--- src/rtl/adpcm_pkg.sv ---
// -----------------------------------------------------------------------------
// adpcm_pkg
// Shared definitions for the ADPCM playback controller:
//   - ADDR_W        : width of the sample fetch address (16-bit window, wraps)
//   - SEL_START/END/VOL : cpu_sel register codes (code 3 is ignored)
//   - fetch_state_t : states of the ROM request FSM in adpcm_fetch
// -----------------------------------------------------------------------------
package adpcm_pkg;

    localparam int ADDR_W = 16;

    localparam logic [1:0] SEL_START = 2'd0;
    localparam logic [1:0] SEL_END   = 2'd1;
    localparam logic [1:0] SEL_VOL   = 2'd2;

    typedef enum logic [1:0] {
        FETCH_IDLE = 2'd0,
        FETCH_REQ  = 2'd1,
        FETCH_WAIT = 2'd2
    } fetch_state_t;

endpackage

--- src/rtl/adpcm_fetch.sv ---
// -----------------------------------------------------------------------------
// adpcm_fetch
// ROM request FSM for the ADPCM controller. Issues one byte fetch at a time
// whenever playback needs a new byte, and discards the data of a transaction
// that was overtaken by a restart.
//
// ROM handshake:
//   rom_req is high for the whole of REQ and rom_addr (from req_addr) does not
//   change while it is high. rom_ack accepts the request; rom_valid marks the
//   single cycle in which rom_data carries the byte. rom_valid may come in the
//   same cycle as rom_ack or any later cycle; it is only looked at in REQ
//   (together with rom_ack) and in WAIT, so a stray rom_valid in IDLE is inert.
//
// Ports:
//   clk_sys, core_reset : clock, asynchronous active-high reset
//   playing, buf_full   : playback active / sample buffer holds a byte
//   stop_fetch          : end address reached (only meaningful in IDLE)
//   restart             : start write this cycle
//   fetch_addr          : next byte address to fetch
//   rom_ack, rom_valid  : ROM handshake inputs
//   rom_req             : fetch request
//   req_addr            : address latched for the outstanding request
//   take                : rom_data must be stored into the buffer this cycle
//   state               : current FSM state (debug / checker visibility)
// -----------------------------------------------------------------------------
module adpcm_fetch
    import adpcm_pkg::*;
(
    input  logic              clk_sys,
    input  logic              core_reset,
    input  logic              playing,
    input  logic              buf_full,
    input  logic              stop_fetch,
    input  logic              restart,
    input  logic [ADDR_W-1:0] fetch_addr,
    input  logic              rom_ack,
    input  logic              rom_valid,
    output logic              rom_req,
    output logic [ADDR_W-1:0] req_addr,
    output logic              take,
    output fetch_state_t      state
);

    fetch_state_t state_next;
    logic         done;
    logic         drop;

    always_ff @(posedge clk_sys or posedge core_reset) begin
        if (core_reset) begin
            state    <= FETCH_IDLE;
            drop     <= 1'b0;
            req_addr <= '0;
        end else begin
            state <= state_next;
            // Latch the address on entry to REQ so a restart during the
            // request cannot disturb rom_addr.
            if (state == FETCH_IDLE && state_next == FETCH_REQ) begin
                req_addr <= fetch_addr;
            end
            if (done) begin
                drop <= 1'b0;
            end else if (restart && state != FETCH_IDLE) begin
                drop <= 1'b1;
            end
        end
    end

    always_comb begin
        state_next = state;
        rom_req    = 1'b0;
        done       = 1'b0;
        case (state)
            FETCH_IDLE: begin
                // A start write holds off the decision for one cycle so that
                // the new address and the end check are seen together.
                if (playing && !buf_full && !stop_fetch && !restart) begin
                    state_next = FETCH_REQ;
                end
            end
            FETCH_REQ: begin
                rom_req = 1'b1;
                if (rom_ack) begin
                    if (rom_valid) begin
                        done       = 1'b1;
                        state_next = FETCH_IDLE;
                    end else begin
                        state_next = FETCH_WAIT;
                    end
                end
            end
            FETCH_WAIT: begin
                if (rom_valid) begin
                    done       = 1'b1;
                    state_next = FETCH_IDLE;
                end
            end
            default: begin
                state_next = FETCH_IDLE;
            end
        endcase
    end

    // Data belonging to a transaction that was restarted (either earlier, via
    // drop, or in this very cycle) is thrown away.
    assign take = done && !drop && !restart;

endmodule

--- src/rtl/adpcm_ctrl.sv ---
// -----------------------------------------------------------------------------
// adpcm_ctrl
// ADPCM sample playback controller feeding an MSM5205-style decoder. The sound
// CPU programs a start page, an end page and a volume; the controller fetches
// sample bytes from ROM one at a time into a single-byte buffer and hands the
// nibbles (high first) to the decoder on each vclk_cen strobe.
//
// Parameters:
//   ROM_BASE  : byte offset of the sample region in ROM space
//   END_CHECK : 1 = stop when the fetch page reaches end_reg, 0 = never stop
//
// Ports:
//   clk_sys, core_reset   : clock, asynchronous active-high reset
//   vclk_cen              : one-cycle decoder sample strobe
//   cpu_wr/cpu_sel/cpu_data : register writes (0 start, 1 end, 2 volume)
//   rom_addr/rom_req      : fetch address and request
//   rom_ack/rom_valid/rom_data : ROM handshake and returned byte
//   nibble/nibble_stb     : registered ADPCM code and its update strobe
//   msm_reset             : decoder reset, high whenever not playing
//   volume                : latched volume
//   playing               : playback active
//   underrun              : sticky, a strobe arrived with no data buffered
// -----------------------------------------------------------------------------
module adpcm_ctrl
    import adpcm_pkg::*;
#(
    parameter logic [22:0] ROM_BASE  = 23'h000000,
    parameter int          END_CHECK = 1
) (
    input  logic        clk_sys,
    input  logic        core_reset,
    input  logic        vclk_cen,
    input  logic        cpu_wr,
    input  logic [1:0]  cpu_sel,
    input  logic [7:0]  cpu_data,
    output logic [22:0] rom_addr,
    output logic        rom_req,
    input  logic        rom_ack,
    input  logic        rom_valid,
    input  logic [7:0]  rom_data,
    output logic [3:0]  nibble,
    output logic        nibble_stb,
    output logic        msm_reset,
    output logic [3:0]  volume,
    output logic        playing,
    output logic        underrun
);

    logic [ADDR_W-1:0] fetch_addr;
    logic [ADDR_W-1:0] req_addr;
    logic [7:0]        end_reg;
    logic [7:0]        buf_byte;
    logic              buf_full;
    logic              phase_high;
    logic              restart;
    logic              stop_fetch;
    logic              take;
    fetch_state_t      fetch_state;

    assign restart    = cpu_wr && (cpu_sel == SEL_START);
    assign stop_fetch = (END_CHECK != 0) && (fetch_addr[15:8] == end_reg);
    assign rom_addr   = ROM_BASE + 23'(req_addr);
    assign msm_reset  = !playing;

    adpcm_fetch u_fetch (
        .clk_sys    (clk_sys),
        .core_reset (core_reset),
        .playing    (playing),
        .buf_full   (buf_full),
        .stop_fetch (stop_fetch),
        .restart    (restart),
        .fetch_addr (fetch_addr),
        .rom_ack    (rom_ack),
        .rom_valid  (rom_valid),
        .rom_req    (rom_req),
        .req_addr   (req_addr),
        .take       (take),
        .state      (fetch_state)
    );

    // CPU-programmed registers that do not touch playback.
    always_ff @(posedge clk_sys or posedge core_reset) begin
        if (core_reset) begin
            end_reg <= 8'h00;
            volume  <= 4'h0;
        end else if (cpu_wr) begin
            if (cpu_sel == SEL_END) begin
                end_reg <= cpu_data;
            end
            if (cpu_sel == SEL_VOL) begin
                volume <= cpu_data[3:0];
            end
        end
    end

    // Playback: buffer, nibble phase, nibble output, playing and underrun.
    // A fill (take) only happens while the buffer is empty and a drain only
    // while it is full, so the two never collide on buf_full.
    always_ff @(posedge clk_sys or posedge core_reset) begin
        if (core_reset) begin
            fetch_addr <= '0;
            buf_byte   <= 8'h00;
            buf_full   <= 1'b0;
            phase_high <= 1'b1;
            nibble     <= 4'h0;
            nibble_stb <= 1'b0;
            playing    <= 1'b0;
            underrun   <= 1'b0;
        end else begin
            nibble_stb <= 1'b0;
            if (restart) begin
                // Restart wins over a coincident vclk_cen: nothing is emitted.
                fetch_addr <= {cpu_data, 8'h00};
                buf_full   <= 1'b0;
                phase_high <= 1'b1;
                playing    <= 1'b1;
                underrun   <= 1'b0;
            end else begin
                if (take) begin
                    buf_byte   <= rom_data;
                    buf_full   <= 1'b1;
                    fetch_addr <= fetch_addr + 16'd1;
                end
                if (vclk_cen && playing) begin
                    nibble_stb <= 1'b1;
                    if (buf_full) begin
                        nibble     <= phase_high ? buf_byte[7:4] : buf_byte[3:0];
                        phase_high <= !phase_high;
                        if (!phase_high) begin
                            buf_full <= 1'b0;
                        end
                    end else begin
                        // Starved: emit silence, keep the phase so the next
                        // real byte still starts with its high nibble.
                        nibble   <= 4'h0;
                        underrun <= 1'b1;
                    end
                end
                if (stop_fetch && !buf_full && fetch_state == FETCH_IDLE) begin
                    playing <= 1'b0;
                end
            end
        end
    end

endmodule

--- config.mk ---
export PLATFORM = ihp-sg13g2
export DESIGN_NAME = adpcm_ctrl
export DESIGN_NICKNAME = d
export VERILOG_FILES = /design/src/rtl/adpcm_pkg.sv /design/src/rtl/adpcm_fetch.sv /design/src/rtl/adpcm_ctrl.sv
export SDC_FILE = /design/constraint.sdc
export NUM_CORES = 1
export LEC_CHECK = 0
export ABC_AREA = 1
export BUFFER_PORTS_ARGS = -buffer_cell sg13g2_buf_2
export CORE_AREA = 22 22 139 142
export DETAILED_ROUTE_END_ITERATION = 8
export DIE_AREA = 0 0 161 164
export MAX_ROUTING_LAYER = Metal4
export SLEW_MARGIN = 15
export SYNTH_ARGS = -nofsm -noshare
export SYNTH_HDL_FRONTEND = slang
export SYNTH_SLANG_ARGS = --single-unit
--- constraint.sdc ---
create_clock -name clk_sys -period 2 [get_ports clk_sys]
set_input_delay 0.3 -clock clk_sys [delete_from_list [all_inputs] [get_ports clk_sys]]
set_output_delay 0.3 -clock clk_sys [all_outputs]
set_load 0.005 [all_outputs]
==> results of run 1 <==
[area by class of cell]
cell class                 instances  area [um^2]  share of cell area [%]
tie                                7         50.8                   0.812
inverter                          35          192                    3.07
sequential                        64         3140                    50.1
timing repair buffer              75          640                    10.2
multi-input combinational        187         1850                    29.5
clock buffer                      17          392                    6.26
[critical path, delay by kind of cell (launching register included)]
family | cells | cell delay (ps)
XOR/XNOR | 1 | 120
buffers and inverters | 1 | 210
flip-flops | 1 | 220
multiplexers | 1 | 220
AND/OR/NAND/NOR | 3 | 490
[cell usage in the layout (no fill, tap or decap), types with 2 or more instances in the layout]
cell,n
nor2_1,16
nor3_1,13
buf_2,53
o21ai_1,29
nand2_1,43
xor2_1,6
buf_8,16
a21oi_1,16
buf_1,22
a221oi_1,2
nand3_1,17
xnor2_1,3
nand3b_1,3
nor3_2,3
a21o_1,4
nor2_2,4
tielo,7
dfrbpq_1,64
mux2_1,12
nand2_2,6
nand4_1,3
inv_1,34
and2_1,2
[worst max path at each step]
stage | from | endpoint | cells after the start
after detailed placement | cpu_wr | buf_byte[3] | 8
after global routing | fetch_addr[2] | fetch_addr[15] | 10
after global placement | cpu_wr | buf_byte[3] | 8
after CTS | fetch_addr[14] | u_fetch.req_addr[4] | 6
final | fetch_addr[14] | u_fetch.req_addr[4] | 6
after floorplan | core_reset | buf_byte[0] | 1
[per-stage QoR]
stage | std cells | cell area [um^2] | hold slack, ps | util [%]
5_1_grt | 385 | 6260 | 71.9 | 45.8
3_3_place_gp | 368 | 5860 | 278 | 42.9
4_1_cts | 385 | 6260 | 77.7 | 45.8
2_1_floorplan | 308 | 5350 | 268 | -
6_report | 385 | 6260 | 94.4 | 45.8
3_5_place_dp | 368 | 5860 | 284 | 42.9
[routing by layer]
metal	routed length [um]	share of wire [%]	vias up
Metal1	-	-	1202
Metal2	4940	52	963
Metal3	4440	47	10
Metal4	52	0.55	0
Metal5	0	0	-
[kinds of logic (layout without fill, tap and decap cells)]
family	Yosys count	after routing	share of synthesized area [%]
buf+inv	50	127	6.08
flops	64	64	59.0
xor+xnor	9	9	2.46
compound gates	52	52	9.39
other cells	1	7	0.137
simple gates	113	113	18.4
mux	13	13	4.48
[power by group through the flow]
stage                     clock network, W  logic (W)  registers (W)
after floorplan                          0   0.000605        0.00244
after global placement                   0   0.000867        0.00247
after detailed placement                 0   0.000878        0.00248
after CTS                         0.000963   0.000881        0.00247
after global routing               0.00101   0.000987        0.00250
final                             0.000945   0.000863        0.00246
==> out/qor.txt, run 1 <==
Slew headroom: 85.7%
WL per Instance: 24.5 um
Residual overflow from global routing: 0
Reg2Reg Depth: 6
RR Endpoint: u_fetch.req_addr[4]
Initial antenna violation count: 0
P per Cell Area: 683 mW/mm^2
Drt pass-1 iters: 4
Total chip power: 0.00427 W
Ys flop type: dfrbpq_1
Clock sinks: 64
Largest regs: fetch_addr (16), u_fetch.req_addr (16)
Die height: 164 um
WL final: 9440 um
Final setup margin: 624 ps
Largest net degree at the start of global routing: 17
Data required, critical path: 2210 ps
Worst Hold Depth: 2
Power share of the clock group: 22.1%
Switching Share: 22.9%
Synth Register Bits: 64
Logic pwr share: 20.2%
Mapped Area: 0.00531 mm^2
Clk_skew: 4.64 ps
1st-iter DRT viols: 50
Synth top area cells: dfrbpq_1 (59%), nand2_1 (5.9%), o21ai_1 (5.0%)
Min Tclk post-route: 1380 ps
Status: finished, violations left
Seq pwr share: 57.7%
Vias/cell: 5.65
Crit start category: flip-flop
Hold Crit Class: in -> reg
Post-synth top area share: 59.0%
Syn avg cell area: 17.6 um^2
Initial Util: 38.9%
CP peak stage delay: 220 ps
# resized after CTS: 0
Vias in the first global route: 2462
Pleak: 499 nW
Metal2 Use GR: 12.7%
Setup TNS Final: 0 ps
Placement row count: 31
Violated checks: max-fanout violations
Area added between synthesis and finish: 17.8%
Final #Nets: 411
R2R Setup Slk: 620 ps
Register area share after synthesis: 59.0%
Worst vdd ir: 6.93 mV
Hold Path End: u_fetch.state[1]
Worst-margin pin slew: 359 ps
Slew Viols, Final: 0
Worst min-delay path startpoint: rom_valid
Max-fanout violation count: 1
P_int: 0.00329 W
Drt drc: 0
NetSw: 0.000980 W
Routed vias: 2175
Netlist cell types: 29
Pre-CTS setup slack: 545 ps
Final antenna-violating net count: 0
Grt Metal4 use: 0%
Largest area contributor in the netlist: dfrbpq_1
Die area: 0.0264 mm^2
FILL cells: 813
Max clock buf depth: 2
Critical path arrival: 1590 ps
Critical-path top delay cell: dfrbpq_1
Post-CTS setup buffer count: 0
H-tree level count: 4
Clk slew on worst S/H paths: 30 ps
DP HPWL: 7500 um
GRT Total Usage: 7.38%
Final setup vio count: 0
GP Congestion: 0.662
Share of layout cells above drive strength 1: 22.3%
Synth cell count leaders: dfrbpq_1 (64), nand2_1 (43), inv_1 (34)
Top Ports: 60
Hold Vio Cnt, Final: 0
TAP cells: 0
Total CTS buffers: 17
Die span in x: 161 um
Grt Metal3 use: 8.93%
Ys Warns: 1
Total of max-cap violations: 0
Worst skew pair latency: 330 ps
Syn Inst Count: 302
Crit. End Element: flip-flop
Clock Root Buffer: buf_4
Max Fclk: 727 MHz
Core Area: 0.0137 mm^2
Fin crit share: 68.8%
Crit path cell chain: xor2_1 > nor3_1 > nand4_1 > nand2_1 > buf_1 > mux2_2
Setup CP Type: reg -> reg
GR peak layer: Metal2
Most frequent cell after synthesis: dfrbpq_1
# diodes: 0
TritonCTS clock tree: built
Port bufs: 52
RSZ-0062 raised after global routing: no
First-pass GRT wire length: 15500 um
Hold-fix buffers at CTS: 0
Worst r2r src: fetch_addr[14]
Max FO, Critical Path: 8
Note: power is estimated with default switching activity, not from simulation.
==> run 2, diff against run 1 <==
==> constraint.sdc (replaced) <==
create_clock -name clk_sys -period 1.3 [get_ports clk_sys]
set_input_delay 0.195 -clock clk_sys [delete_from_list [all_inputs] [get_ports clk_sys]]
set_output_delay 0.195 -clock clk_sys [all_outputs]
set_load 0.005 [all_outputs]
==> out/qor.txt, run 2 (synthesized netlist as in run 1, its figures left out) <==
Status: finished, violations left
Violated checks: max-fanout violations
First-pass GRT wire length: 15800 um (+2.3%)
1st-iter DRT viols: 79 (+58%)
Worst min-delay path startpoint: rom_data[6]
Vias in the first global route: 2547 (+3.5%)
Max clock buf depth: 2 (unchanged)
Worst vdd ir: 13.2 mV (+91%)
Max-fanout violation count: 1 (unchanged)
R2R Setup Slk: 80 ps (-550 ps)
Crit path max-delay family: simple AND/OR/NAND/NOR gates
CP peak stage delay: 190 ps (-30 ps)
Die area: 0.0264 mm^2 (unchanged)
Worst r2r src: fetch_addr[3]
Clk_skew: 4.88 ps (+0.232 ps)
Total of max-cap violations: 0 (unchanged)
Area post-placement: 0.00599 mm^2 (+2.2%)
Final antenna-violating net count: 0 (unchanged)
Clock sinks: 64 (unchanged)
Initial antenna violation count: 0 (unchanged)
Metal2 Wirelength: 5560 um (+12%)
Largest net degree at the start of global routing: 17 (unchanged)
Crit. End Element: flip-flop
Final setup vio count: 0 (unchanged)
GRT Total Usage: 7.56% (+0.19 points)
Critical-path top delay cell: dfrbpq_2
Worst Path Buf+Inv: 0 (-1)
TAP cells: 0 (unchanged)
Area added between synthesis and finish: 22.4%
Slew Viols, Final: 0 (unchanged)
Final #Nets: 437 (+6.3%)
Slew headroom: 88.9% (+3.2 points)
Fin crit share: 94.0% (+25 points)
Min Tclk post-route: 1220 ps (-154 ps)
DP HPWL: 7870 um (+4.9%)
Reg2Reg Depth: 10 (+4)
Max Fclk: 818 MHz (+13%)
Clock Root Buffer: buf_4
H-tree level count: 4 (unchanged)
GP Congestion: 0.655 (-0.94%)
Setup CP Type: reg -> reg
Share of layout cells above drive strength 1: 24.6% (+2.2 points)
Vias/cell: 5.66 (+0.18%)
Crit start category: flip-flop
Initial Util: 38.9% (unchanged)
Total CTS buffers: 17 (unchanged)
Drt drc: 0 (unchanged)
Core Area: 0.0137 mm^2 (unchanged)
Residual overflow from global routing: 0 (unchanged)
DR WL Metal4: 95 um (+83%)
FILL cells: 814 (+0.12%)
Largest regs: fetch_addr (16), u_fetch.req_addr (16)
Worst Hold Depth: 3 (+1)
RR Endpoint: fetch_addr[15]
Top Ports: 60 (unchanged)
Hold Crit Class: in -> reg
Hold Vio Cnt, Final: 0 (unchanged)
Port bufs: 52 (unchanged)
WL per Instance: 24.5 um (-0.21%)
Worst-margin pin slew: 280 ps (-79.8 ps)
Metal3 WL post-DR: 4400 um (-0.97%)
Placement row count: 31 (unchanged)
Clk slew on worst S/H paths: 30 ps (about the same)
Critical path arrival: 1430 ps (-160 ps)
Die height: 164 um (unchanged)
Routed vias: 2326 (+6.9%)
Pleak: 483 nW (-3.1%)
Hold Path End: buf_byte[6]
Max FO, Critical Path: 4 (-4)
Crit path cell chain: nand2_2 > nor2_2 > nand3_1 > nor3_2 > nand3_1 > nor2b_2 > nand2_2 > nand2_2 > nand3_1 > nand2_1
# diodes: 0 (unchanged)
TritonCTS clock tree: built
CP Depth: 10 (+4)
Worst skew pair latency: 330 ps (about the same)
WL final: 10100 um (+6.5%)
RSZ-0062 raised after global routing: yes
Hold Slack: 45.0 ps (-49.4 ps)
Most frequent cells in the layout: dfrbpq_1 (58), buf_2 (58), nand2_1 (41)
Die span in x: 161 um (unchanged)
P per Cell Area: 1030 mW/mm^2 (+51%)
Data required, critical path: 1510 ps (-700 ps)
Drt pass-1 iters: 4 (unchanged)
Post-route cell area: 0.00650 mm^2 (+3.9%)
run 2: stage by stage:
step	instances	total power (W)	TNS (ps)	utilization [%]	worst slack [ps]
after floorplan	308	0.00468	0	-	160
after global placement	384	0.00519	0	43.9	98.1
after detailed placement	384	0.00524	0	43.9	68.2
after CTS	402	0.00671	0	46.8	51.5
after global routing	411	0.00705	-50.8	47.6	-28.8
final	411	0.00670	0	47.6	78.0
run 2: worst max-delay path by stage:
stage                                end            from
floorplan                 fetch_addr[15]   fetch_addr[4]
global placement    u_fetch.req_addr[13]  fetch_addr[13]
detailed placement   u_fetch.req_addr[1]  fetch_addr[10]
CTS                  u_fetch.req_addr[1]  fetch_addr[10]
global route              fetch_addr[15]   fetch_addr[3]
finish                    fetch_addr[15]   fetch_addr[3]
run 2: final cells by class:
cell class	count	area (um^2)	area share, %
flip-flops and latches	64	3150	48.4
clock buffers	17	392	6.03
repair buffers	101	864	13.3
tie cells	7	50.8	0.782
multi-input cells	187	1850	28.5
inverters	35	194	2.99
run 2: worst register-to-register path, delay by kind of cell (launching register included):
| family | cells | stage delay, ps |
|---|---|---|
| and+or+nand+nor | 10 | 910 |
| DFF | 1 | 190 |
run 2: layer usage:
metal / track usage (%) / share of wire, %
Metal2: 13.8 / 55
Metal3: 8.52 / 44
Metal4: 0 / 0.95
Metal5: - / 0
run 2: where the power goes:
part / switching (W) / total [W] / internal (W)
Sequential: 0.000235 / 0.00375 / 0.00352
Combinational: 0.000794 / 0.00150 / 0.000704
Clock: 0.000525 / 0.00145 / 0.000925
Total: 0.00155 / 0.00670 / 0.00515
run 2: repair_timing:
item / 4_1_cts / 5_1_grt
hold endpoints to repair: 1 / 1
hold buffers: 1 / 1
gates resized for setup: 0 / 10
setup buffers: 0 / 8
setup endpoints to repair: 0 / 16
==> run 3, diff against run 2 <==
--- a/config.mk
+++ b/config.mk
@@ -7,10 +7,14 @@
 export LEC_CHECK = 0
 export ABC_AREA = 1
 export BUFFER_PORTS_ARGS = -buffer_cell sg13g2_buf_2
-export CORE_AREA = 22 22 139 142
+export CELL_PAD_IN_SITES_DETAIL_PLACEMENT = 0
+export CELL_PAD_IN_SITES_GLOBAL_PLACEMENT = 1
+export CORE_AREA = 22 22 132 135
+export CTS_BUF_LIST = sg13g2_buf_2
 export DETAILED_ROUTE_END_ITERATION = 8
-export DIE_AREA = 0 0 161 164
+export DIE_AREA = 0 0 154 157
 export MAX_ROUTING_LAYER = Metal4
+export PLACE_DENSITY_LB_ADDON = 0.1
 export SLEW_MARGIN = 15
 export SYNTH_ARGS = -nofsm -noshare
 export SYNTH_HDL_FRONTEND = slang
==> out/qor.txt, run 3 (synthesized netlist as in run 1, its figures left out) <==
Largest regs: fetch_addr (16), u_fetch.req_addr (16)
TAP cells: 0 (unchanged)
Die span in x: 154 um (-4.3%)
Area post-placement: 0.00608 mm^2 (+1.5%)
Worst min-delay path startpoint: rom_data[4]
Slew Viols, Final: 0 (unchanged)
Switching Share: 24.4% (+1.2 points)
Crit path cell chain: xor2_1 > nor3_1 > nand4_1 > nand2_2 > buf_8 > mux2_2
Logic pwr share: 26.0% (+3.6 points)
Core Area: 0.0120 mm^2 (-12%)
# diodes: 0 (unchanged)
Clock Root Buffer: buf_2
NetSw: 0.00145 W (-6.9%)
Fin crit share: 90.3% (-3.7 points)
P per Cell Area: 945 mW/mm^2 (-8.4%)
Crit. End Element: flip-flop
Max clock buf depth: 2 (unchanged)
Placement row count: 29 (-6.5%)
Data required, critical path: 1510 ps (about the same)
Metal3 WL post-DR: 4310 um (-1.9%)
Clk_skew: 9.90 ps (+5.02 ps)
H-tree level count: 4 (unchanged)
FILL cells: 719 (-12%)
Worst Hold Depth: 3 (unchanged)
Worst r2r src: fetch_addr[15]
Clk slew on worst S/H paths: 50 ps (+20 ps)
TritonCTS clock tree: built
Post-route cell area: 0.00629 mm^2 (-3.3%)
R2R Setup Slk: 130 ps (+50 ps)
Die height: 157 um (-4.3%)
Residual overflow from global routing: 0 (unchanged)
Power share of the clock group: 11.4% (-10 points)
Critical-path top delay cell: dfrbpq_1
GRT Total Usage: 8.14% (+0.57 points)
Critical path arrival: 1380 ps (-50 ps)
Reg2Reg Depth: 6 (-4)
Clock sinks: 64 (unchanged)
Setup TNS Final: 0 ps (unchanged)
Worst-margin pin slew: 333 ps (+53.8 ps)
Setup CP Type: reg -> reg
Final #Nets: 439 (+0.46%)
Share of layout cells above drive strength 1: 23.5% (-1.1 points)
Max FO, Critical Path: 8 (+4)
Final setup vio count: 0 (unchanged)
Hold Path End: buf_byte[4]
Slew headroom: 86.7% (-2.1 points)
Hold Vio Cnt, Final: 0 (unchanged)
Worst skew pair latency: 320 ps (about the same)
Total CTS buffers: 17 (unchanged)
Top routing layer used: Metal4
Crit start category: flip-flop
Most frequent cells in the layout: buf_2 (76), dfrbpq_1 (64), nand2_1 (42)
Pleak: 385 nW (-20%)
Hold Crit Class: in -> reg
CP peak stage delay: 220 ps (+30 ps)
RR Endpoint: u_fetch.req_addr[4]
Initial Util: 44.1% (+5.2 points)
Seq pwr share: 62.6% (+6.6 points)
GP Congestion: 0.646 (-1.5%)
Min Tclk post-route: 1170 ps (-48.5 ps)
Status: finished, violations left
Max Fclk: 852 MHz (+4.1%)
Worst vdd ir: 9.07 mV (-32%)
Largest net degree at the start of global routing: 17 (unchanged)
Vias in the first global route: 2446 (-4.0%)
Final antenna-violating net count: 0 (unchanged)
DR WL Metal4: 120 um (+26%)
Max-fanout violation count: 1 (unchanged)
Drt pass-1 iters: 4 (unchanged)
RSZ-0062 raised after global routing: no
Violated checks: max-fanout violations
1st-iter DRT viols: 79 (unchanged)
Drt drc: 0 (unchanged)
Metal2 Wirelength: 5450 um (-1.9%)
Vias/cell: 5.51 (-2.7%)
Top Ports: 60 (unchanged)
Routed vias: 2275 (-2.2%)
DP HPWL: 7880 um (+0.16%)
Total of max-cap violations: 0 (unchanged)
Area added between synthesis and finish: 18.4%
WL per Instance: 23.9 um (-2.1%)
WL final: 9890 um (-1.6%)
Initial antenna violation count: 0 (unchanged)
Die area: 0.0242 mm^2 (-8.4%)
First-pass GRT wire length: 15400 um (-3.0%)
P_int: 0.00449 W (-13%)
Port bufs: 52 (unchanged)
Commonest non-fill, non-tap cell in the layout: buf_2
## run 3: layer usage
layer / global-route usage, % / up-vias
Metal4: 0.215 / 0
Metal3: 9.17 / 17
Metal2: 14.7 / 1003
Metal5: - / -
Metal1: - / 1255
## run 3: power by group through the flow
| stage | registers, W | logic (W) | clock network, W |
|---|---|---|---|
| global placement | 0.00375 | 0.00153 | 0 |
| CTS | 0.00372 | 0.00155 | 0.000702 |
| global route | 0.00376 | 0.00174 | 0.000770 |
| finish | 0.00372 | 0.00155 | 0.000678 |
| detailed placement | 0.00377 | 0.00154 | 0 |
| floorplan | 0.00375 | 0.000931 | 0 |
## run 3: layout make-up
type	instances	area (um^2)	share of cell area, %
clock buffer	17	154	2.45
inverter	35	194	3.09
timing repair buffer	103	904	14.4
tie	7	50.8	0.808
multi-input combinational	187	1850	29.4
sequential	64	3140	49.9
## run 3: how the worst max path moves through the flow
stage / from / cells after the start / end / slack (ps)
floorplan: fetch_addr[4] / 10 / fetch_addr[15] / 160
global route: fetch_addr[15] / 7 / u_fetch.req_addr[10] / 7
CTS: fetch_addr[15] / 6 / u_fetch.req_addr[4] / 20
global placement: fetch_addr[15] / 6 / u_fetch.req_addr[4] / 70
finish: fetch_addr[15] / 6 / u_fetch.req_addr[4] / 130
detailed placement: fetch_addr[15] / 6 / u_fetch.req_addr[4] / 30
## run 3: per-stage QoR
step	hold slack (ps)	instances	total power, W	worst slack, ps	util (%)
after floorplan	254	308	0.00468	160	-
after global placement	281	391	0.00528	73.7	50.5
after detailed placement	281	391	0.00530	27.9	50.5
after CTS	33.0	409	0.00597	24.4	51.9
after global routing	1.87	413	0.00627	6.88	52.2
final	49.8	413	0.00594	126	52.2
## run 3: critical path: cells and delay by family, from the launching register on
family                    cells  cell delay [ps]
and+or+nand+nor               3              450
muxes                         1              170
buffers and inverters         1              120
xor gates and xnor gates      1              110
DFF                           1              220
## run 3: what timing repair did
action	in CTS	in global routing
endpoints found under the hold margin	1	0
setup buffers	0	4
endpoints found under the setup margin	0	15
gates resized for setup	0	1
hold buffers	1	0
